This design was run with modified .lib files in place of the original ASAP7 PDK's. Gate delays, capacitances and power were changed (see the excerpt below), so these are not the results of the original ASAP7. The PDK's .lef, .gds and wire RC files are unchanged.

$ cat src/rtl/midi_pkg.sv
// Shared MIDI definitions: line rate, oversampling factor and receiver states.
package midi_pkg;

    localparam int MIDI_BAUD  = 31250;
    localparam int OVERSAMPLE = 16;

    typedef enum logic [2:0] {
        ST_IDLE  = 3'd0,
        ST_START = 3'd1,
        ST_DATA  = 3'd2,
        ST_STOP  = 3'd3,
        ST_BREAK = 3'd4
    } rx_state_e;

endpackage

$ cat src/rtl/midi_baud_tick.sv
// Oversample tick generator: one-cycle pulse every TICK_DIV clocks.
// Holding clear pins the counter at 0 so the tick phase can be aligned to an
// external event (start-bit detection on the receive side).
module midi_baud_tick
    import midi_pkg::*;
#(
    parameter int TICK_DIV = 16
) (
    input  logic clk,
    input  logic reset,
    input  logic clear,
    output logic tick
);

    localparam int CNT_W = (TICK_DIV > 1) ? $clog2(TICK_DIV) : 1;
    localparam logic [CNT_W-1:0] CNT_LAST = CNT_W'(TICK_DIV - 1);

    logic [CNT_W-1:0] cnt_q;
    logic [CNT_W-1:0] cnt_d;

    // Next count: wrap at TICK_DIV-1, held at zero while cleared.
    always_comb begin
        cnt_d = cnt_q;
        tick  = 1'b0;
        if (clear) begin
            cnt_d = '0;
        end else if (cnt_q == CNT_LAST) begin
            cnt_d = '0;
            tick  = 1'b1;
        end else begin
            cnt_d = cnt_q + 1'b1;
        end
    end

    // Counter register with synchronous active-low reset.
    always_ff @(posedge clk) begin
        if (!reset) begin
            cnt_q <= '0;
        end else begin
            cnt_q <= cnt_d;
        end
    end

endmodule

$ cat src/rtl/midi_uart_rx.sv
// MIDI IN receiver (31250 baud, 8N1, idle high) with a single-entry holding
// register and valid/ready handshake toward the message parser.
//
// state    | meaning
// ---------+-----------------------------------------------------------
// ST_IDLE  | line idle, tick generator held, waiting for rxs low
// ST_START | timing to the start-bit mid point, glitch rejection there
// ST_DATA  | sampling 8 data bits at bit centres, LSB first
// ST_STOP  | sampling the stop bit; good byte or framing error
// ST_BREAK | stop bit was low; wait for the line to return high
module midi_uart_rx #(
    parameter int TICK_DIV   = 16,
    parameter int OVERSAMPLE = 16
) (
    input  logic       clk,
    input  logic       reset,
    input  logic       rxd,
    output logic [7:0] rx_data,
    output logic       rx_valid,
    input  logic       rx_ready,
    output logic       frame_err,
    output logic       overrun,
    output logic       busy
);
    import midi_pkg::*;

    localparam int SCNT_W = $clog2(OVERSAMPLE);
    localparam logic [SCNT_W-1:0] HALF_LAST = SCNT_W'(OVERSAMPLE / 2 - 1);
    localparam logic [SCNT_W-1:0] FULL_LAST = SCNT_W'(OVERSAMPLE - 1);

    rx_state_e         state_q, state_d;
    logic [SCNT_W-1:0] scnt_q, scnt_d;
    logic [2:0]        bcnt_q, bcnt_d;
    logic [7:0]        shift_q, shift_d;
    logic              meta_q, meta_d;
    logic              rxs_q, rxs_d;
    logic [7:0]        rx_data_q, rx_data_d;
    logic              rx_valid_q, rx_valid_d;
    logic              frame_err_q, frame_err_d;
    logic              overrun_q, overrun_d;

    logic tick;
    logic tick_clear;
    logic byte_done;
    logic stop_bad;
    logic accept;

    assign tick_clear = (state_q == ST_IDLE);

    midi_baud_tick #(
        .TICK_DIV (TICK_DIV)
    ) u_tick (
        .clk   (clk),
        .reset (reset),
        .clear (tick_clear),
        .tick  (tick)
    );

    // Two-flop synchronizer on the raw MIDI IN pin.
    always_comb begin
        meta_d = rxd;
        rxs_d  = meta_q;
    end

    // Receive FSM: bit-centre sampling driven by the oversample tick.
    always_comb begin
        state_d   = state_q;
        scnt_d    = scnt_q;
        bcnt_d    = bcnt_q;
        shift_d   = shift_q;
        byte_done = 1'b0;
        stop_bad  = 1'b0;
        case (state_q)
            ST_IDLE: begin
                scnt_d = '0;
                bcnt_d = '0;
                if (!rxs_q) begin
                    state_d = ST_START;
                end
            end
            ST_START: begin
                if (tick) begin
                    if (scnt_q == HALF_LAST) begin
                        scnt_d  = '0;
                        state_d = rxs_q ? ST_IDLE : ST_DATA;
                    end else begin
                        scnt_d = scnt_q + 1'b1;
                    end
                end
            end
            ST_DATA: begin
                if (tick) begin
                    if (scnt_q == FULL_LAST) begin
                        scnt_d  = '0;
                        shift_d = {rxs_q, shift_q[7:1]};
                        if (bcnt_q == 3'd7) begin
                            bcnt_d  = '0;
                            state_d = ST_STOP;
                        end else begin
                            bcnt_d = bcnt_q + 1'b1;
                        end
                    end else begin
                        scnt_d = scnt_q + 1'b1;
                    end
                end
            end
            ST_STOP: begin
                if (tick) begin
                    if (scnt_q == FULL_LAST) begin
                        scnt_d = '0;
                        if (rxs_q) begin
                            byte_done = 1'b1;
                            state_d   = ST_IDLE;
                        end else begin
                            stop_bad = 1'b1;
                            state_d  = ST_BREAK;
                        end
                    end else begin
                        scnt_d = scnt_q + 1'b1;
                    end
                end
            end
            ST_BREAK: begin
                if (rxs_q) begin
                    state_d = ST_IDLE;
                end
            end
            default: begin
                state_d = ST_IDLE;
            end
        endcase
    end

    // Holding register and flags; a byte accepted this cycle frees the slot
    // for a byte completing in the same cycle.
    always_comb begin
        accept      = rx_valid_q & rx_ready;
        rx_data_d   = rx_data_q;
        rx_valid_d  = rx_valid_q;
        frame_err_d = stop_bad;
        overrun_d   = 1'b0;
        if (accept) begin
            rx_valid_d = 1'b0;
        end
        if (byte_done) begin
            if (!rx_valid_q || accept) begin
                rx_data_d  = shift_q;
                rx_valid_d = 1'b1;
            end else begin
                overrun_d = 1'b1;
            end
        end
    end

    // All state registers, synchronous active-low reset; synchronizer resets to idle-high.
    always_ff @(posedge clk) begin
        if (!reset) begin
            state_q     <= ST_IDLE;
            scnt_q      <= '0;
            bcnt_q      <= '0;
            shift_q     <= '0;
            meta_q      <= 1'b1;
            rxs_q       <= 1'b1;
            rx_data_q   <= '0;
            rx_valid_q  <= 1'b0;
            frame_err_q <= 1'b0;
            overrun_q   <= 1'b0;
        end else begin
            state_q     <= state_d;
            scnt_q      <= scnt_d;
            bcnt_q      <= bcnt_d;
            shift_q     <= shift_d;
            meta_q      <= meta_d;
            rxs_q       <= rxs_d;
            rx_data_q   <= rx_data_d;
            rx_valid_q  <= rx_valid_d;
            frame_err_q <= frame_err_d;
            overrun_q   <= overrun_d;
        end
    end

    assign rx_data   = rx_data_q;
    assign rx_valid  = rx_valid_q;
    assign frame_err = frame_err_q;
    assign overrun   = overrun_q;
    assign busy      = (state_q != ST_IDLE);

endmodule

$ cat config.mk
export PLATFORM = asap7
export DESIGN_NAME = midi_uart_rx
export DESIGN_NICKNAME = d
export VERILOG_FILES = /design/src/rtl/midi_pkg.sv /design/src/rtl/midi_baud_tick.sv /design/src/rtl/midi_uart_rx.sv
export SDC_FILE = /design/constraint.sdc
export NUM_CORES = 1
export LEC_CHECK = 0
export BUFFER_PORTS_ARGS = -buffer_cell BUFx4_ASAP7_75t_R
export CAP_MARGIN = 0
export CORE_MARGIN = 1
export CORE_UTILIZATION = 50
export CORNER = TC
export CTS_BUF_LIST = BUFx8_ASAP7_75t_R
export DETAILED_ROUTE_END_ITERATION = 6
export PLACE_DENSITY = 0.69
export SKIP_CTS_REPAIR_TIMING = 1
export SYNTH_ARGS = -nofsm -noshare
export SYNTH_HDL_FRONTEND = slang
export SYNTH_HIERARCHICAL = 1
export SYNTH_MINIMUM_KEEP_SIZE = 0
export SYNTH_SLANG_ARGS = --single-unit
export TC_NLDM_LIB_FILES = /design/modified/asap7sc7p5t_AO_RVT_TT_nldm_211120.lib /design/modified/asap7sc7p5t_INVBUF_RVT_TT_nldm_220122.lib /design/modified/asap7sc7p5t_OA_RVT_TT_nldm_211120.lib /design/modified/asap7sc7p5t_SIMPLE_RVT_TT_nldm_211120.lib /design/modified/asap7sc7p5t_SEQ_RVT_TT_nldm_220123.lib
$ cat constraint.sdc
# times in ps, capacitances in fF
create_clock -name clk -period 593 [get_ports clk]
set_input_delay 118.6 -clock clk [delete_from_list [all_inputs] [get_ports clk]]
set_output_delay 118.6 -clock clk [all_outputs]
set_load 2 [all_outputs]
$ cat asap7_excerpts/config.mk
# Excerpt of asap7/config.mk
# The design's config.mk overrides what is set with ?=.
export DONT_USE_CELLS          = *x1p*_ASAP7* *xp*_ASAP7*
export DONT_USE_CELLS          += SDF* ICG*
export MIN_ROUTING_LAYER       ?= M2
export MIN_CLK_ROUTING_LAYER   ?= M4
export MAX_ROUTING_LAYER       ?= M7
$ cat asap7_excerpts/tech.lef
# Excerpt of asap7/lef/asap7_tech_1x_201209.lef
LAYER M1
  TYPE ROUTING ;
  DIRECTION VERTICAL ;
  PITCH 0.036 ;
  WIDTH 0.018 ;
END M1
LAYER M2
  TYPE ROUTING ;
  DIRECTION HORIZONTAL ;
  WIDTH 0.018 ;
  PITCH 0.045 0.036 ;
END M2
LAYER M3
  TYPE ROUTING ;
  DIRECTION VERTICAL ;
  PITCH 0.036 ;
  WIDTH 0.018 ;
END M3
LAYER M4
  TYPE ROUTING ;
  DIRECTION HORIZONTAL ;
  PITCH 0.048 ;
  WIDTH 0.024 ;
END M4
LAYER M5
  TYPE ROUTING ;
  DIRECTION VERTICAL ;
  PITCH 0.048 ;
  WIDTH 0.024 ;
END M5
LAYER M6
  TYPE ROUTING ;
  DIRECTION HORIZONTAL ;
  PITCH 0.064 ;
  WIDTH 0.032 ;
END M6
LAYER M7
  TYPE ROUTING ;
  DIRECTION VERTICAL ;
  PITCH 0.064 ;
  WIDTH 0.032 ;
  TYPE ROUTING ;
  DIRECTION VERTICAL ;
END M7
# Excerpt of asap7/lef/asap7sc7p5t_28_R_1x_220121a.lef
SITE asap7sc7p5t
  CLASS CORE ;
  SIZE 0.054 BY 0.270 ;
END asap7sc7p5t
$ cat asap7_excerpts/setRC.tcl
# Excerpt of asap7/setRC.tcl
# kohm/um and fF/um, for estimates until the routed wires are extracted.
set_layer_rc -layer M2 -resistance 4.62311E-02 -capacitance 1.84542E-01
set_layer_rc -layer M3 -resistance 3.63251E-02 -capacitance 1.53955E-01
set_layer_rc -layer M4 -resistance 2.03083E-02 -capacitance 1.89434E-01
set_layer_rc -layer M5 -resistance 1.93005E-02 -capacitance 1.71593E-01
set_layer_rc -layer M6 -resistance 1.18619E-02 -capacitance 1.76146E-01
set_layer_rc -layer M7 -resistance 1.25311E-02 -capacitance 1.47030E-01
set_wire_rc -signal -resistance 3.23151E-02 -capacitance 1.73323E-01
set_wire_rc -clock -resistance 5.13971E-02 -capacitance 1.44549E-01
$ cat asap7_excerpts/modified/cells.lib
/* modified .lib: these are not the original PDK's values */
/* An excerpt, not the whole library; the values are the modified ones that the flow read. It holds,
   for a selection of cell families, the type with the most total area after synthesis of the first
   run. It also covers part of the worst setup path after synthesis of the first run. Delay tables
   are given for some arcs of that path, cut to the rows and columns near its slews and loads. Where
   several tables fit an arc's edges, the slowest sets its delay; tables that set no delay on this
   path are left out. The other tables are samples, cut to their first index points. Units and
   nominal conditions, the same in each file, are given once. Everything else is left out. */
/* /design/modified/asap7sc7p5t_AO_RVT_TT_nldm_211120.lib (modified) */
library (asap7sc7p5t_AO_RVT_TT_nldm_211120) {
  delay_model : table_lookup;
  capacitive_load_unit (1,ff);
  leakage_power_unit : "1pW";
  time_unit : "1ps";
  voltage_unit : "1V";
  nom_voltage : 0.7;
  lu_table_template (delay_template_7x7_x1) {
    variable_1 : input_net_transition;
    variable_2 : total_output_net_capacitance;
  }
  cell (AO21x1_ASAP7_75t_R) {
    area : 0.08748;
    leakage_power () {
      value : 97.0664;
    }
    pin (Y) {
      direction : output;
      function : "(A1 * A2) + (B)";
      timing () {
        related_pin : "A1";
        timing_sense : positive_unate;
        timing_type : combinational;
        cell_rise (delay_template_7x7_x1) {
          index_1 ("5, 10, 20");
          index_2 ("0.72, 1.44, 2.88");
          values ( \
            "16.9968, 20.3328, 26.3947", \
            "18.1262, 21.4606, 27.5169", \
            "20.2007, 23.5387, 29.6073" \
          );
        }
      }
    }
    pin (A1) {
      direction : input;
      capacitance : 0.522663;
      rise_capacitance : 0.522663;
      fall_capacitance : 0.51463;
    }
    pin (A2) {
      direction : input;
      capacitance : 0.535819;
      rise_capacitance : 0.535819;
      fall_capacitance : 0.535433;
    }
    pin (B) {
      direction : input;
      capacitance : 0.536493;
      rise_capacitance : 0.530639;
      fall_capacitance : 0.536493;
    }
  }
}
/* /design/modified/asap7sc7p5t_INVBUF_RVT_TT_nldm_220122.lib (modified) */
library (asap7sc7p5t_INVBUF_RVT_TT_nldm_211120) {
  lu_table_template (delay_template_7x7_x1) {
    variable_1 : input_net_transition;
    variable_2 : total_output_net_capacitance;
  }
  cell (BUFx2_ASAP7_75t_R) {
    area : 0.0729;
    pin (Y) {
      direction : output;
      function : "A";
      timing () {
        related_pin : "A";
        timing_sense : positive_unate;
        timing_type : combinational;
        cell_rise (delay_template_7x7_x1) {
          index_1 ("10, 20");
          index_2 ("2.88, 5.76, 11.52, 23.04");
          values ( \
            "31.1126, 39.7333, 55.8438, 87.8055", \
            "35.721, 44.1491, 60.2559, 92.2837" \
          );
        }
      }
    }
    pin (A) {
      direction : input;
      capacitance : 0.571679;
      rise_capacitance : 0.571679;
      fall_capacitance : 0.571626;
    }
  }
  cell (BUFx6f_ASAP7_75t_R) {
    area : 0.1458;
    leakage_power () {
      value : 368.345;
    }
    pin (Y) {
      direction : output;
      function : "A";
    }
    pin (A) {
      direction : input;
      capacitance : 1.28707;
      rise_capacitance : 1.28581;
      fall_capacitance : 1.28707;
    }
  }
  cell (INVx1_ASAP7_75t_R) {
    area : 0.04374;
    leakage_power () {
      value : 31.7185;
    }
    pin (Y) {
      direction : output;
      function : "!A";
    }
    pin (A) {
      direction : input;
      capacitance : 0.533138;
      rise_capacitance : 0.533138;
      fall_capacitance : 0.532896;
    }
  }
  cell (INVx2_ASAP7_75t_R) {
    area : 0.05832;
    pin (Y) {
      direction : output;
      function : "!A";
      timing () {
        related_pin : "A";
        timing_sense : negative_unate;
        timing_type : combinational;
        cell_rise (delay_template_7x7_x1) {
          index_1 ("10, 20, 40");
          index_2 ("1.44, 2.88");
          values ( \
            "10.432, 14.0961", \
            "13.9491, 18.6722", \
            "18.7348, 25.3052" \
          );
        }
      }
    }
    pin (A) {
      direction : input;
      capacitance : 1.02582;
      rise_capacitance : 1.02582;
      fall_capacitance : 1.02478;
    }
  }
}
/* /design/modified/asap7sc7p5t_OA_RVT_TT_nldm_211120.lib (modified) */
library (asap7sc7p5t_OA_RVT_TT_nldm_211120) {
  lu_table_template (delay_template_7x7_x1) {
    variable_1 : input_net_transition;
    variable_2 : total_output_net_capacitance;
  }
  power_lut_template (power_template_7x7_x1) {
    variable_1 : input_transition_time;
    variable_2 : total_output_net_capacitance;
  }
  cell (OA211x2_ASAP7_75t_R) {
    area : 0.11664;
    leakage_power () {
      value : 95.0676;
    }
    pin (Y) {
      direction : output;
      function : "(A1 * B * C) + (A2 * B * C)";
      timing () {
        related_pin : "B";
        timing_sense : positive_unate;
        timing_type : combinational;
        when : "(A1 * !A2 * C)";
        cell_rise (delay_template_7x7_x1) {
          index_1 ("10, 20, 40");
          index_2 ("1.44, 2.88");
          values ( \
            "32.6651, 37.4699", \
            "35.4396, 40.242", \
            "40.9192, 45.6331" \
          );
        }
      }
      internal_power () {
        related_pin : "C";
        when : "(!A1 * A2 * B)";
        rise_power (power_template_7x7_x1) {
          index_1 ("5, 10");
          index_2 ("1.44, 2.88");
          values ( \
            "0.235362, 0.243093", \
            "0.232897, 0.240802" \
          );
        }
      }
    }
    pin (A1) {
      direction : input;
      capacitance : 0.492973;
      rise_capacitance : 0.487954;
      fall_capacitance : 0.492973;
    }
    pin (A2) {
      direction : input;
      capacitance : 0.522077;
      rise_capacitance : 0.521818;
      fall_capacitance : 0.522077;
    }
    pin (B) {
      direction : input;
      capacitance : 0.39775;
      rise_capacitance : 0.39775;
      fall_capacitance : 0.391424;
    }
    pin (C) {
      direction : input;
      capacitance : 0.408499;
      rise_capacitance : 0.408499;
      fall_capacitance : 0.399815;
    }
  }
}
/* /design/modified/asap7sc7p5t_SIMPLE_RVT_TT_nldm_211120.lib (modified) */
library (asap7sc7p5t_SIMPLE_RVT_TT_nldm_211120) {
  lu_table_template (delay_template_7x7_x1) {
    variable_1 : input_net_transition;
    variable_2 : total_output_net_capacitance;
  }
  power_lut_template (power_template_7x7_x1) {
    variable_1 : input_transition_time;
    variable_2 : total_output_net_capacitance;
  }
  cell (AND3x1_ASAP7_75t_R) {
    area : 0.08748;
    leakage_power () {
      value : 64.4864;
    }
    pin (Y) {
      direction : output;
      function : "(A * B * C)";
      timing () {
        related_pin : "A";
        timing_sense : positive_unate;
        timing_type : combinational;
        cell_rise (delay_template_7x7_x1) {
          index_1 ("5, 10");
          index_2 ("0.72, 1.44, 2.88");
          values ( \
            "17.7416, 20.8053, 26.0449", \
            "18.7912, 21.8932, 27.0726" \
          );
        }
      }
    }
    pin (A) {
      direction : input;
      capacitance : 0.495394;
      rise_capacitance : 0.494846;
      fall_capacitance : 0.495394;
    }
    pin (B) {
      direction : input;
      capacitance : 0.464533;
      rise_capacitance : 0.464533;
      fall_capacitance : 0.454525;
    }
    pin (C) {
      direction : input;
      capacitance : 0.463924;
      rise_capacitance : 0.463924;
      fall_capacitance : 0.452993;
    }
  }
  cell (NAND2x1_ASAP7_75t_R) {
    area : 0.08748;
    leakage_power () {
      value : 49.2672;
    }
    pin (Y) {
      direction : output;
      function : "(!A) + (!B)";
      timing () {
        related_pin : "B";
        timing_sense : negative_unate;
        timing_type : combinational;
        cell_rise (delay_template_7x7_x1) {
          index_1 ("5, 10, 20, 40, 80");
          index_2 ("0.72, 1.44, 2.88, 5.76");
          values ( \
            "8.92414, 12.1716, 18.3847, 30.5545", \
            "10.7717, 13.9587, 20.1848, 32.4277", \
            "14.1069, 17.7867, 24.0106, 36.1994", \
            "18.8425, 23.863, 31.6794, 44.3252", \
            "25.6019, 32.5383, 43.1272, 59.2355" \
          );
        }
      }
      internal_power () {
        related_pin : "B";
        rise_power (power_template_7x7_x1) {
          index_1 ("5, 10");
          index_2 ("0.72, 1.44");
          values ( \
            "0.279209, 0.290316", \
            "0.268224, 0.276926" \
          );
        }
      }
    }
    pin (A) {
      direction : input;
      capacitance : 0.930772;
      rise_capacitance : 0.930772;
      fall_capacitance : 0.896733;
    }
    pin (B) {
      direction : input;
      capacitance : 0.930911;
      rise_capacitance : 0.929512;
      fall_capacitance : 0.930911;
    }
  }
  cell (NOR2x1_ASAP7_75t_R) {
    area : 0.08748;
    leakage_power () {
      value : 57.444;
    }
    pin (Y) {
      direction : output;
      function : "(!A * !B)";
      timing () {
        related_pin : "A";
        timing_sense : negative_unate;
        timing_type : combinational;
        cell_rise (delay_template_7x7_x1) {
          index_1 ("5, 10");
          index_2 ("0.72, 1.44");
          values ( \
            "7.59685, 9.89336", \
            "8.8276, 11.1422" \
          );
        }
      }
    }
    pin (A) {
      direction : input;
      capacitance : 1.14155;
      rise_capacitance : 1.09867;
      fall_capacitance : 1.14155;
    }
    pin (B) {
      direction : input;
      capacitance : 1.15959;
      rise_capacitance : 1.15959;
      fall_capacitance : 1.15677;
    }
  }
  cell (OR3x1_ASAP7_75t_R) {
    area : 0.08748;
    leakage_power () {
      value : 78.0413;
    }
    pin (Y) {
      direction : output;
      function : "(A) + (B) + (C)";
      timing () {
        related_pin : "B";
        timing_sense : positive_unate;
        timing_type : combinational;
        cell_fall (delay_template_7x7_x1) {
          index_1 ("20, 40");
          index_2 ("0.72, 1.44, 2.88");
          values ( \
            "41.4946, 46.3013, 54.2534", \
            "47.4982, 52.3634, 60.3808" \
          );
        }
      }
    }
    pin (A) {
      direction : input;
      capacitance : 0.591509;
      rise_capacitance : 0.591509;
      fall_capacitance : 0.589412;
    }
    pin (B) {
      direction : input;
      capacitance : 0.553062;
      rise_capacitance : 0.541743;
      fall_capacitance : 0.553062;
    }
    pin (C) {
      direction : input;
      capacitance : 0.553348;
      rise_capacitance : 0.540973;
      fall_capacitance : 0.553348;
    }
  }
  cell (XOR2x2_ASAP7_75t_R) {
    area : 0.16038;
    leakage_power () {
      value : 157.935;
    }
    pin (Y) {
      direction : output;
      function : "(A * !B) + (!A * B)";
      timing () {
        related_pin : "A";
        timing_sense : positive_unate;
        timing_type : combinational;
        when : "!B";
        cell_rise (delay_template_7x7_x1) {
          index_1 ("5, 10");
          index_2 ("1.44, 2.88");
          values ( \
            "32.0283, 37.4601", \
            "33.7055, 39.1337" \
          );
        }
      }
    }
    pin (A) {
      direction : input;
      capacitance : 1.06817;
      rise_capacitance : 0.973411;
      fall_capacitance : 1.06817;
    }
    pin (B) {
      direction : input;
      capacitance : 1.12756;
      rise_capacitance : 1.12756;
      fall_capacitance : 1.11863;
    }
  }
}
/* /design/modified/asap7sc7p5t_SEQ_RVT_TT_nldm_220123.lib (modified) */
library (asap7sc7p5t_SEQ_RVT_TT_nldm_220123) {
  lu_table_template (delay_template_7x7) {
    variable_1 : input_net_transition;
    variable_2 : total_output_net_capacitance;
  }
  power_lut_template (passive_power_template_7x1) {
    variable_1 : input_transition_time;
  }
  cell (DFFHQNx1_ASAP7_75t_R) {
    area : 0.2916;
    leakage_power () {
      value : 204.466;
    }
    pin (QN) {
      direction : output;
      function : "IQN";
      timing () {
        related_pin : "CLK";
        timing_sense : non_unate;
        timing_type : rising_edge;
        cell_fall (delay_template_7x7) {
          index_1 ("5, 10");
          index_2 ("2.88, 5.76");
          values ( \
            "48.9243, 59.2381", \
            "50.367, 60.6811" \
          );
        }
      }
    }
    pin (CLK) {
      direction : input;
      capacitance : 0.59342;
      rise_capacitance : 0.593084;
      fall_capacitance : 0.59342;
      internal_power () {
        when : "(!D * !QN)";
        fall_power (passive_power_template_7x1) {
          index_1 ("5, 10");
          values ( \
            "0.855017, 0.849903" \
          );
        }
      }
    }
    pin (D) {
      direction : input;
      capacitance : 0.698528;
      rise_capacitance : 0.698528;
      fall_capacitance : 0.694632;
    }
    ff (IQN,IQNN) {
      clocked_on : "CLK";
      next_state : "!D";
    }
  }
}
The following results are with the modified .lib, not the original.
Use of the excerpt's cells after synthesis of the first run
{"lib_cell": "DFFHQNx1", "count": 35, "total_area_um2": 10.206}
{"lib_cell": "OA211x2", "count": 19, "total_area_um2": 2.216}
{"lib_cell": "NAND2x1", "count": 23, "total_area_um2": 2.012}
{"lib_cell": "INVx1", "count": 30, "total_area_um2": 1.312}
{"lib_cell": "AND3x1", "count": 14, "total_area_um2": 1.225}
{"lib_cell": "XOR2x2", "count": 3, "total_area_um2": 0.481}
{"lib_cell": "AO21x1", "count": 5, "total_area_um2": 0.437}
{"lib_cell": "BUFx6f", "count": 3, "total_area_um2": 0.437}
{"lib_cell": "OR3x1", "count": 5, "total_area_um2": 0.437}
{"lib_cell": "BUFx2", "count": 5, "total_area_um2": 0.364}
{"lib_cell": "NOR2x1", "count": 4, "total_area_um2": 0.350}
{"lib_cell": "INVx2", "count": 1, "total_area_um2": 0.058}
{"lib_cell": "other types (13)", "count": 31, "total_area_um2": 3.324}
{"lib_cell": "total", "count": 178, "total_area_um2": 22.861}

Cell delays on the worst setup path before layout of the first run
No wires, ideal clock.
{"block": "synth_path_start", "kind": "register to register", "launch_clk_at_ps": 0.0}
{"lib_cell": "DFFHQNx1", "arc": "CLK->QN", "edge_in_out": "rise->fall", "in_slew_ps": 0.0, "load_fF": 4.49, "cell_delay_ps": 53.3}
{"lib_cell": "NAND2x1", "arc": "B->Y", "edge_in_out": "fall->rise", "in_slew_ps": 37.5, "load_fF": 1.82, "cell_delay_ps": 25.1}
{"lib_cell": "OR2x2", "arc": "B->Y", "edge_in_out": "rise->rise", "in_slew_ps": 29.7, "load_fF": 0.57, "cell_delay_ps": 31.6}
{"lib_cell": "BUFx2", "arc": "A->Y", "edge_in_out": "rise->rise", "in_slew_ps": 10.7, "load_fF": 6.41, "cell_delay_ps": 41.9}
{"lib_cell": "INVx1", "arc": "A->Y", "edge_in_out": "rise->fall", "in_slew_ps": 44.4, "load_fF": 1.09, "cell_delay_ps": 20.3}
{"lib_cell": "OR3x1", "arc": "B->Y", "edge_in_out": "fall->fall", "in_slew_ps": 22.3, "load_fF": 1.02, "cell_delay_ps": 44.2}
{"lib_cell": "INVx2", "arc": "A->Y", "edge_in_out": "fall->rise", "in_slew_ps": 19.0, "load_fF": 2.50, "cell_delay_ps": 17.0}
{"lib_cell": "INVx1", "arc": "A->Y", "edge_in_out": "rise->fall", "in_slew_ps": 19.5, "load_fF": 2.72, "cell_delay_ps": 22.3}
{"lib_cell": "OR4x1", "arc": "A->Y", "edge_in_out": "fall->fall", "in_slew_ps": 27.6, "load_fF": 0.67, "cell_delay_ps": 49.3}
{"lib_cell": "BUFx3", "arc": "A->Y", "edge_in_out": "fall->fall", "in_slew_ps": 18.7, "load_fF": 6.87, "cell_delay_ps": 40.3}
{"lib_cell": "BUFx6f", "arc": "A->Y", "edge_in_out": "fall->fall", "in_slew_ps": 28.0, "load_fF": 6.04, "cell_delay_ps": 36.5}
{"lib_cell": "NAND2x1", "arc": "B->Y", "edge_in_out": "fall->rise", "in_slew_ps": 16.9, "load_fF": 0.40, "cell_delay_ps": 11.5}
{"lib_cell": "OA211x2", "arc": "B->Y", "edge_in_out": "rise->rise", "in_slew_ps": 14.2, "load_fF": 0.70, "cell_delay_ps": 31.3}
{"block": "synth_path_end", "arrival_ps": 424.6, "required_time_ps": 576.0, "path_slack_ps": 151.3}

The following results are with the modified .lib, not the original.
==> results of run 1 <==
worst max path at each step:
stage,startpoint,to,cells past startpoint,slack (ps)
final,state_q[2]$_SDFFE_PN0P_,bcnt_q[2]$_SDFFE_PN0P_,11,111
after global routing,state_q[2]$_SDFFE_PN0P_,bcnt_q[2]$_SDFFE_PN0P_,11,93
after CTS,state_q[2]$_SDFFE_PN0P_,bcnt_q[2]$_SDFFE_PN0P_,11,112
after detailed placement,state_q[2]$_SDFFE_PN0P_,bcnt_q[2]$_SDFFE_PN0P_,11,111
after global placement,state_q[2]$_SDFFE_PN0P_,bcnt_q[2]$_SDFFE_PN0P_,11,120
after floorplan,state_q[1]$_SDFFE_PN0P_,rx_data[5]$_SDFFE_PN0P_,12,151
power groups by stage:
stage | Clock (mW) | Sequential, mW | Combinational, mW
after floorplan | 0 | 0.110 | 0.00851
after global placement | 0 | 0.110 | 0.0100
after detailed placement | 0 | 0.110 | 0.0101
after CTS | 0.0874 | 0.105 | 0.0101
after global routing | 0.0894 | 0.105 | 0.0105
final | 0.0870 | 0.105 | 0.0101
layout make-up:
class | count | area share
clock buffers | 5 | 0.0337
clock inverters | 2 | 0.00562
repair buffers | 16 | 0.0624
multi-input cells | 102 | 0.398
inverters | 31 | 0.0529
well taps | 48 | 0.0540
flip-flops and latches | 35 | 0.394
cells in the final DEF, fill, tap and decap left out:
master and instances:
OR4x1 4, AND4x1 3, AOI211x1 1, INVx4 1, BUFx3 1, INVx2 2
OA211x2 19, AND5x1 2, BUFx4 15, AO21x1 5, OAI21x1 3, AND2x2 5
OA21x2 5, AOI22x1 1, DFFHQNx1 35, OAI22x1 1, NAND2x1 23, AND3x1 14
BUFx8 5, OR3x1 5, OR5x1 1, AOI21x1 2, OR2x2 1, INVx1 30
NOR2x1 4, XOR2x2 3
registers in the layout (all words and copies together), names as in the netlist:
| register | cells |
|---|---|
| bcnt_q | 3 |
| frame_err | 1 |
| meta_q | 1 |
| overrun | 1 |
| rx_data | 8 |
| rx_valid | 1 |
| rxs_q | 1 |
| scnt_q | 4 |
| shift_q | 8 |
| state_q | 3 |
| u_tick/cnt_q | 4 |
cell families after synthesis:
group                     after synthesis  synth area share
and+or+nand+nor                        62             0.246
AOI/OAI and AO/OA                      37             0.184
buffers and inverters                  41             0.103
DFF                                    35             0.446
xor gates and xnor gates                3            0.0210
per-layer routing:
metal,vias to the layer above,global-route usage,share of wire
M7,-,0,0
M6,0,0,0
M5,0,0.0185,0.024
M4,12,0.0279,0.058
M3,43,0.107,0.47
M2,759,0.124,0.44
M1,618,-,-
stage by stage:
stage	hold WS [ps]	power (mW)
5_1_grt	41.6	0.205
3_5_place_dp	40.6	0.120
3_3_place_gp	40.1	0.120
2_1_floorplan	39.8	0.118
6_report	40.2	0.203
4_1_cts	40.6	0.203
==> metrics.cfg, run 1 <==
[outcome]
outcome = finished clean

[timing]
fmax_mhz = 2070
final_hold_viol_count = 0
slew_headroom = 0.456
finClkSkew_ps = 3.74
tightest_slew_ps = 174
tns_ps = 0
setup_viol = 0
layout_setup_ws_ps = 111
rsz0062_at_grt = false
maxSlewViolCount = 0
min_period_over_period = 0.813
finalWorstPathRequiredPeriod_ps = 482

[setup_path]
cp-start-kind = flip-flop
worstPathRequired_ps = 652
critical_path_class = flip-flop to flip-flop
rrSetupSlack_ps = 111
critical_path.cell_chain = INVx1, OR2x2, INVx1, OR3x1, INVx2, INVx1, OR5x1, BUFx3, AO21x1, OAI21x1, AND3x1
path_max_fanout = 21
end_kind = flip-flop
crit_arrival_ps = 541
worst_r2r_endpoint = bcnt_q[2]$_SDFFE_PN0P_
cp_slowest_cell = DFFHQNx1
critPathTopFamily = simple AND/OR/NAND/NOR gates
rr_startpoint = state_q[2]$_SDFFE_PN0P_
cp_common_cell = INVx1
r2r_cells = 11
path_buf_inv = 5
max_stage_delay_ps = 70

[finish]
nNetsFinal = 195
drive_gt1_frac = 0.298
final_cells = 239
stdcell_area_sq_um = 25.9
syn_to_final_growth_pct = 13.4
multiInputGateArea_sq_um = 10.3
final_util = 0.597
antennaDiodeCount = 0
fill_cells = 219
seq_area_sq_um = 10.2

[routing]
vias_per_cell = 5.99
wl_m3_um = 154
drt-m2-wl_um = 145
drtAntennaViolNets = 0
drc_errors = 0
via_count = 1432
routed_wl_um = 327
drtPass1Iterations = 2
drt_iter0_drc = 60
m4_wirelength_um = 19
wl_per_cell_um = 1.37

[clocking]
htree_levels = 2
numCtsBuffers = 5
cts_tree = built
clock-sinks = 35
clk_pin_slew_worst_paths_ps = 22
insertion_delay_ps = 70
cts-root-buf = BUFx8
clk_path_buf_depth = 2

[floorplan]
die_y_um = 8.76
coreArea_sq_um = 43.4
rows = 24
io_pins = 16
die_width_um = 8.76
fp.dieArea_sq_um = 76.8
initial_core_util = 0.527

[yosys]
yosysWarningCount = 33
yosys-top-cells-count = 35 x DFFHQNx1, 30 x INVx1, 23 x NAND2x1, 19 x OA211x2, 14 x AND3x1
synth_top_area_frac = 0.446
ys_ff_latch = 35
async_reset_ff_frac = 0
yosysUniqueCellTypes = 25
syn-num-nets = 182
synth_most_common_cell = DFFHQNx1
synth_area_sq_um = 22.9
syn-instance-count = 178
ys.flop_type = DFFHQNx1
synth_area_leaders = DFFHQNx1 45%, OA211x2 9.7%, NAND2x1 8.8%, INVx1 5.7%, AND3x1 5.4%
synth.avg_cell_area_sq_um = 0.128
synth_top_cell_by_area = DFFHQNx1
ys_seq_area_frac = 0.446

[run]
max_cap_violations = 0

[power_and_ir_drop]
p_clk_frac = 0.429
share_seq_of_total_power = 0.520
p_int_mw = 0.170
power.switching_mw = 0.0328
powerDensity_nw_per_um2 = 7810
switching_share = 0.162
pwr-share-comb = 0.050
p_leak_nw = 19.1
max-vdd-ir-drop_uv = 1800

[hold_path]
hold_depth = 1
min_delay_worst_endpoint = rxs_q$_SDFF_PN1_
hold_path.startpoint = meta_q$_SDFF_PN1_
hold_class = flip-flop to flip-flop

[grt]
overflow = 0
grt_pass1_vias = 1389
grt_max_degree = 36
grt_pass1_wl_um = 565
groute.usage.overall = 0.0566

[placement]
dp.cells = 232
gp_congestion = 0.490
dp_hpwl_um = 231
placed_area_sq_um = 24.9
port_buffers = 15
place_ws_ps = 111

Power figures use the tool's default switching activity.
==> run 2: changes to the inputs <==
Settings changed: PLACE_DENSITY 0.69 to 0.71.
Clock period 593 ps to 402 ps, I/O delays scaled along.
The following results are with the modified .lib, not the original.
==> metrics.cfg, run 2 (synthesis results as in run 1) <==
[floorplan]
die_y_um = 8.76  ; unchanged
rows = 24  ; unchanged
coreArea_sq_um = 43.4  ; unchanged
io_pins = 16  ; unchanged
die_width_um = 8.76  ; unchanged
fp.dieArea_sq_um = 76.8  ; unchanged
initial_core_util = 0.527  ; unchanged

[grt]
groute.usage.overall = 0.0611  ; +0.00452
grt_pass1_wl_um = 600  ; +6.2%
grt_max_degree = 36  ; unchanged
overflow = 0  ; unchanged
grt_pass1_vias = 1440  ; +3.7%

[power_and_ir_drop]
p_int_mw = 0.254  ; +50%
share_seq_of_total_power = 0.507  ; -0.013
pwr-share-comb = 0.058  ; +0.008
p_clk_frac = 0.435  ; +0.006
total_power_mw = 0.306  ; +51%
p_leak_nw = 20.7  ; +8.4%
power.switching_mw = 0.0515  ; +57%
max-vdd-ir-drop_uv = 3250  ; +81%
switching_share = 0.168  ; +0.00630
powerDensity_nw_per_um2 = 11400  ; +46%

[routing]
wl_per_cell_um = 1.45  ; +6.1%
drt_iter0_drc = 46  ; -23%
drtAntennaViolNets = 0  ; unchanged
vias_per_cell = 6.16  ; +2.9%
routed_wl_um = 357  ; +9.2%
drtPass1Iterations = 2  ; unchanged
drc_errors = 0  ; unchanged
via_count = 1516  ; +5.9%

[setup_path]
r2r_cells = 11  ; unchanged
critical_path_class = flip-flop to flip-flop
critical_path.cell_chain = NAND2x1, OR2x2, INVx3, OR3x1, INVx2, INVx3, OR5x1, BUFx6f, AOI22x1, OAI22x1, AND2x2
cp_slowest_cell = OR5x1
worstPathRequired_ps = 469  ; -183 ps
rr_startpoint = state_q[0]$_SDFFE_PN0P_
end_kind = flip-flop
max_stage_delay_ps = 83  ; +13 ps
crit_arrival_ps = 457  ; -84 ps
cp-start-kind = flip-flop
cp_common_cell = INVx3
worst_r2r_endpoint = bcnt_q[1]$_SDFFE_PN0P_
path_max_fanout = 10  ; -52%
rrSetupSlack_ps = 11  ; -100 ps

[finish]
layout_commonest_cell = DFFHQNx1
drive_gt1_frac = 0.333  ; +0.0349
antennaDiodeCount = 0  ; unchanged
seq_area_sq_um = 10.2  ; unchanged
nNetsFinal = 201  ; +3.1%
syn_to_final_growth_pct = 17.0
fill_cells = 229  ; +4.6%
multiInputGateArea_sq_um = 10.3  ; unchanged
final_cell_mix = 35 x DFFHQNx1, 28 x INVx1, 23 x NAND2x1, 19 x OA211x2, 15 x BUFx4

[timing]
rsz0062_at_grt = false
tns_ps = 0  ; unchanged
final_hold_viol_count = 0  ; unchanged
setup_viol = 0  ; unchanged
finClkSkew_ps = 3.16  ; -0.582 ps
tightest_slew_ps = 83.7  ; -90.3 ps
fmax_mhz = 2560  ; +23%
slew_headroom = 0.738  ; +0.282
min_period_over_period = 0.972  ; +0.159
finalWorstPathRequiredPeriod_ps = 391  ; -91.3 ps
maxSlewViolCount = 0  ; unchanged

[clocking]
clk_path_buf_depth = 2  ; unchanged
htree_levels = 2  ; unchanged
clk_pin_slew_worst_paths_ps = 22  ; about the same
clock-sinks = 35  ; unchanged
cts-root-buf = BUFx8
cts_tree = built
numCtsBuffers = 5  ; unchanged
insertion_delay_ps = 70  ; about the same

[placement]
port_buffers = 15  ; unchanged
dp_hpwl_um = 256  ; +11%
gp_congestion = 0.488  ; -0.37%

[hold_path]
hold_depth = 1  ; unchanged
hold_class = flip-flop to flip-flop
hold_path.startpoint = meta_q$_SDFF_PN1_
min_delay_worst_endpoint = rxs_q$_SDFF_PN1_

[outcome]
outcome = finished clean

[run]
max_cap_violations = 0  ; unchanged

run 2: power by group through the flow:
stage / Combinational [mW] / Sequential [mW] / Clock, mW
after CTS: 0.0176 / 0.155 / 0.134
after global routing: 0.0183 / 0.155 / 0.138
after detailed placement: 0.0176 / 0.162 / 0
after floorplan: 0.0139 / 0.162 / 0
final: 0.0176 / 0.155 / 0.133
after global placement: 0.0175 / 0.162 / 0
run 2: final cells by class:
| type | instances | area share |
|---|---|---|
| well taps | 48 | 0.0523 |
| inverters | 31 | 0.0534 |
| clock inverters | 3 | 0.00981 |
| flip-flops and latches | 35 | 0.382 |
| clock buffers | 5 | 0.0327 |
| repair buffers | 22 | 0.0845 |
| multi-input cells | 102 | 0.385 |
run 2: how the worst max path moves through the flow:
stage | start | endpoint | slack [ps] | depth (start not counted)
after floorplan | state_q[1]$_SDFFE_PN0P_ | rx_data[5]$_SDFFE_PN0P_ | -8 | 12
after global placement | u_tick/cnt_q[0]$_SDFF_PP0_ | shift_q[2]$_SDFFE_PN0P_ | 22 | 8
after detailed placement | state_q[0]$_SDFFE_PN0P_ | shift_q[1]$_SDFFE_PN0P_ | 12 | 10
after CTS | state_q[0]$_SDFFE_PN0P_ | shift_q[1]$_SDFFE_PN0P_ | 11 | 10
after global routing | state_q[2]$_SDFFE_PN0P_ | bcnt_q[1]$_SDFFE_PN0P_ | 0.2 | 11
final | state_q[0]$_SDFFE_PN0P_ | bcnt_q[1]$_SDFFE_PN0P_ | 11 | 11
run 2: per-layer routing:
metal	GRT usage	wire [um]
M2	0.130	146
M3	0.117	173
M4	0.0236	24
M5	0.0286	12
M6	0	0
M7	0	0
run 2: stage by stage:
step                      cell area, sq um   util  std cells  hold WS (ps)  setup WS (ps)
after floorplan                       23.0      -        178          39.8          -8.21
after global placement                25.5  0.588        237          39.9           22.5
after detailed placement              25.5  0.588        237          40.5           12.0
after CTS                             26.7  0.614        245          40.4           11.3
after global routing                  26.7  0.616        246          42.3          0.241
final                                 26.7  0.616        246          40.3           11.1
run 2: worst max-delay path: cells and delay by family, from the launching register on:
kind                   cells  cell delay [ps]
AND/OR/NAND/NOR            5              203
buffers and inverters      4               96
flip-flops                 1               50
AO/OA/AOI/OAI              2               37
==> run 3: changes to the inputs <==
--- a/config.mk
+++ b/config.mk
@@ -8,5 +8,4 @@
 export BUFFER_PORTS_ARGS = -buffer_cell BUFx4_ASAP7_75t_R
 export CAP_MARGIN = 0
-export CORE_MARGIN = 1
 export CORE_UTILIZATION = 50
 export CORNER = TC
==> constraint.sdc (replaced) <==
# times in ps, capacitances in fF
create_clock -name clk -period 402 [get_ports clk]
set_input_delay 20.1 -clock clk [delete_from_list [all_inputs] [get_ports clk]]
set_output_delay 20.1 -clock clk [all_outputs]
set_load 2 [all_outputs]
The following results are with the modified .lib, not the original.
==> metrics.cfg, run 3 (synthesis results as in run 1) <==
[outcome]
outcome = finished clean

[hold_path]
hold_class = input pin to flip-flop
min_delay_worst_endpoint = rxs_q$_SDFF_PN1_
hold_path.startpoint = reset
hold_depth = 2  ; +1

[routing]
drtAntennaViolNets = 0  ; unchanged
routed_wl_um = 358  ; +0.28%
drt-m2-wl_um = 148  ; +1.4%
via_count = 1524  ; +0.53%
vias_per_cell = 6.15  ; -0.28%
route.top_layer_used = M5
drt_iter0_drc = 46  ; unchanged
wl_per_cell_um = 1.44  ; -0.53%
m4_wirelength_um = 23  ; -4.2%
drtPass1Iterations = 2  ; unchanged
wl_m3_um = 174  ; +0.58%
drc_errors = 0  ; unchanged

[finish]
drive_gt1_frac = 0.340  ; +0.00667
layout_commonest_cell = DFFHQNx1
stdcell_area_sq_um = 26.9  ; +0.55%
final_util = 0.620  ; +0.00336
antennaDiodeCount = 0  ; unchanged
final_cell_mix = 35 x DFFHQNx1, 28 x INVx1, 23 x NAND2x1, 19 x OA211x2, 15 x BUFx4
syn_to_final_growth_pct = 17.6
nNetsFinal = 203  ; +1.0%

[timing]
slew_headroom = 0.737  ; -0.00130
tightest_slew_ps = 84.1  ; +0.414 ps
rsz0062_at_grt = false
finClkSkew_ps = 3.53  ; +0.373 ps
fmax_mhz = 2560  ; about the same
final_hold_viol_count = 0  ; unchanged
layout_setup_ws_ps = 11.1  ; -0.0464 ps
finalWorstPathRequiredPeriod_ps = 391  ; +0.0464 ps
maxSlewViolCount = 0  ; unchanged
setup_viol = 0  ; unchanged
min_period_over_period = 0.972  ; about the same

[clocking]
clk_pin_slew_worst_paths_ps = 22  ; about the same
cts_tree = built
htree_levels = 2  ; unchanged
cts-root-buf = BUFx8
insertion_delay_ps = 70  ; about the same
numCtsBuffers = 5  ; unchanged
clk_path_buf_depth = 2  ; unchanged
clock-sinks = 35  ; unchanged

[setup_path]
crit_arrival_ps = 457  ; about the same
path_max_fanout = 10  ; unchanged
end_kind = flip-flop
cp-start-kind = flip-flop
worst_r2r_endpoint = bcnt_q[1]$_SDFFE_PN0P_
rr_startpoint = state_q[0]$_SDFFE_PN0P_
rrSetupSlack_ps = 11  ; about the same
worstPathRequired_ps = 469  ; about the same
r2r_cells = 11  ; unchanged
critical_path_class = flip-flop to flip-flop

[grt]
grt_pass1_vias = 1440  ; unchanged
groute.usage.overall = 0.0611  ; unchanged
grt_pass1_wl_um = 600  ; unchanged
grt_max_degree = 36  ; unchanged
overflow = 0  ; unchanged

[placement]
place_ws_ps = 12.0  ; unchanged
placed_area_sq_um = 25.5  ; unchanged
port_buffers = 15  ; unchanged
dp_hpwl_um = 256  ; unchanged
gp_congestion = 0.488  ; unchanged

[run]
max_cap_violations = 0  ; unchanged

[floorplan]
io_pins = 16  ; unchanged
rows = 24  ; unchanged
coreArea_sq_um = 43.4  ; unchanged
die_width_um = 8.76  ; unchanged
initial_core_util = 0.527  ; unchanged
fp.dieArea_sq_um = 76.8  ; unchanged
die_y_um = 8.76  ; unchanged

[power_and_ir_drop]
powerDensity_nw_per_um2 = 11400  ; -0.33%
p_leak_nw = 20.8  ; +0.59%
total_power_mw = 0.306  ; +0.22%
max-vdd-ir-drop_uv = 3250  ; about the same

[run 3: routing by layer]
layer | global-route usage | vias up
M5 | 0.0286 | 0
M3 | 0.117 | 64
M6 | 0 | 0
M7 | 0 | -
M2 | 0.130 | 812
M1 | - | 635
M4 | 0.0236 | 13
[run 3: how the worst max path moves through the flow]
stage                          startpoint                      end  cells past startpoint
2_1_floorplan     state_q[1]$_SDFFE_PN0P_  rx_data[5]$_SDFFE_PN0P_                     12
3_3_place_gp   u_tick/cnt_q[0]$_SDFF_PP0_  shift_q[2]$_SDFFE_PN0P_                      8
3_5_place_dp      state_q[0]$_SDFFE_PN0P_  shift_q[1]$_SDFFE_PN0P_                     10
4_1_cts           state_q[0]$_SDFFE_PN0P_  shift_q[1]$_SDFFE_PN0P_                     10
5_1_grt           state_q[2]$_SDFFE_PN0P_   bcnt_q[1]$_SDFFE_PN0P_                     11
6_report          state_q[0]$_SDFFE_PN0P_   bcnt_q[1]$_SDFFE_PN0P_                     11
[run 3: stage by stage]
stage / std cells / hold WS, ps / TNS [ps]
global route: 248 / 9.71 / 0
global placement: 237 / 39.9 / 0
floorplan: 178 / 21.7 / -83.2
CTS: 245 / -12.2 / 0
finish: 248 / 7.34 / 0
detailed placement: 237 / 40.5 / 0
[run 3: layout make-up]
cell class              instances  area (sq um)
clock buffers                   5         0.875
clock inverters                 3         0.262
fillers                       225          16.5
inverters                      31          1.43
multi-input cells             102          10.3
flip-flops and latches         35          10.2
well taps                      48          1.40
repair buffers                 24          2.41
[run 3: worst max-delay path: stages, from the launching register on]
cell	delay (ps)
DFFHQNx1	50
NAND2x1	23
OR2x2	39
INVx3	11
OR3x1	39
INVx2	21
INVx3	16
OR5x1	83
BUFx6f	49
AOI22x1	20
OAI22x1	17
AND2x2	19
[run 3: report_power, final]
group	switching [mW]	leakage, nW	total, mW	internal (mW)
registers	0.000796	6.82	0.155	0.154
logic	0.00728	12.8	0.0182	0.0109
clock network	0.0436	1.26	0.133	0.0896
total	0.0517	20.8	0.306	0.255
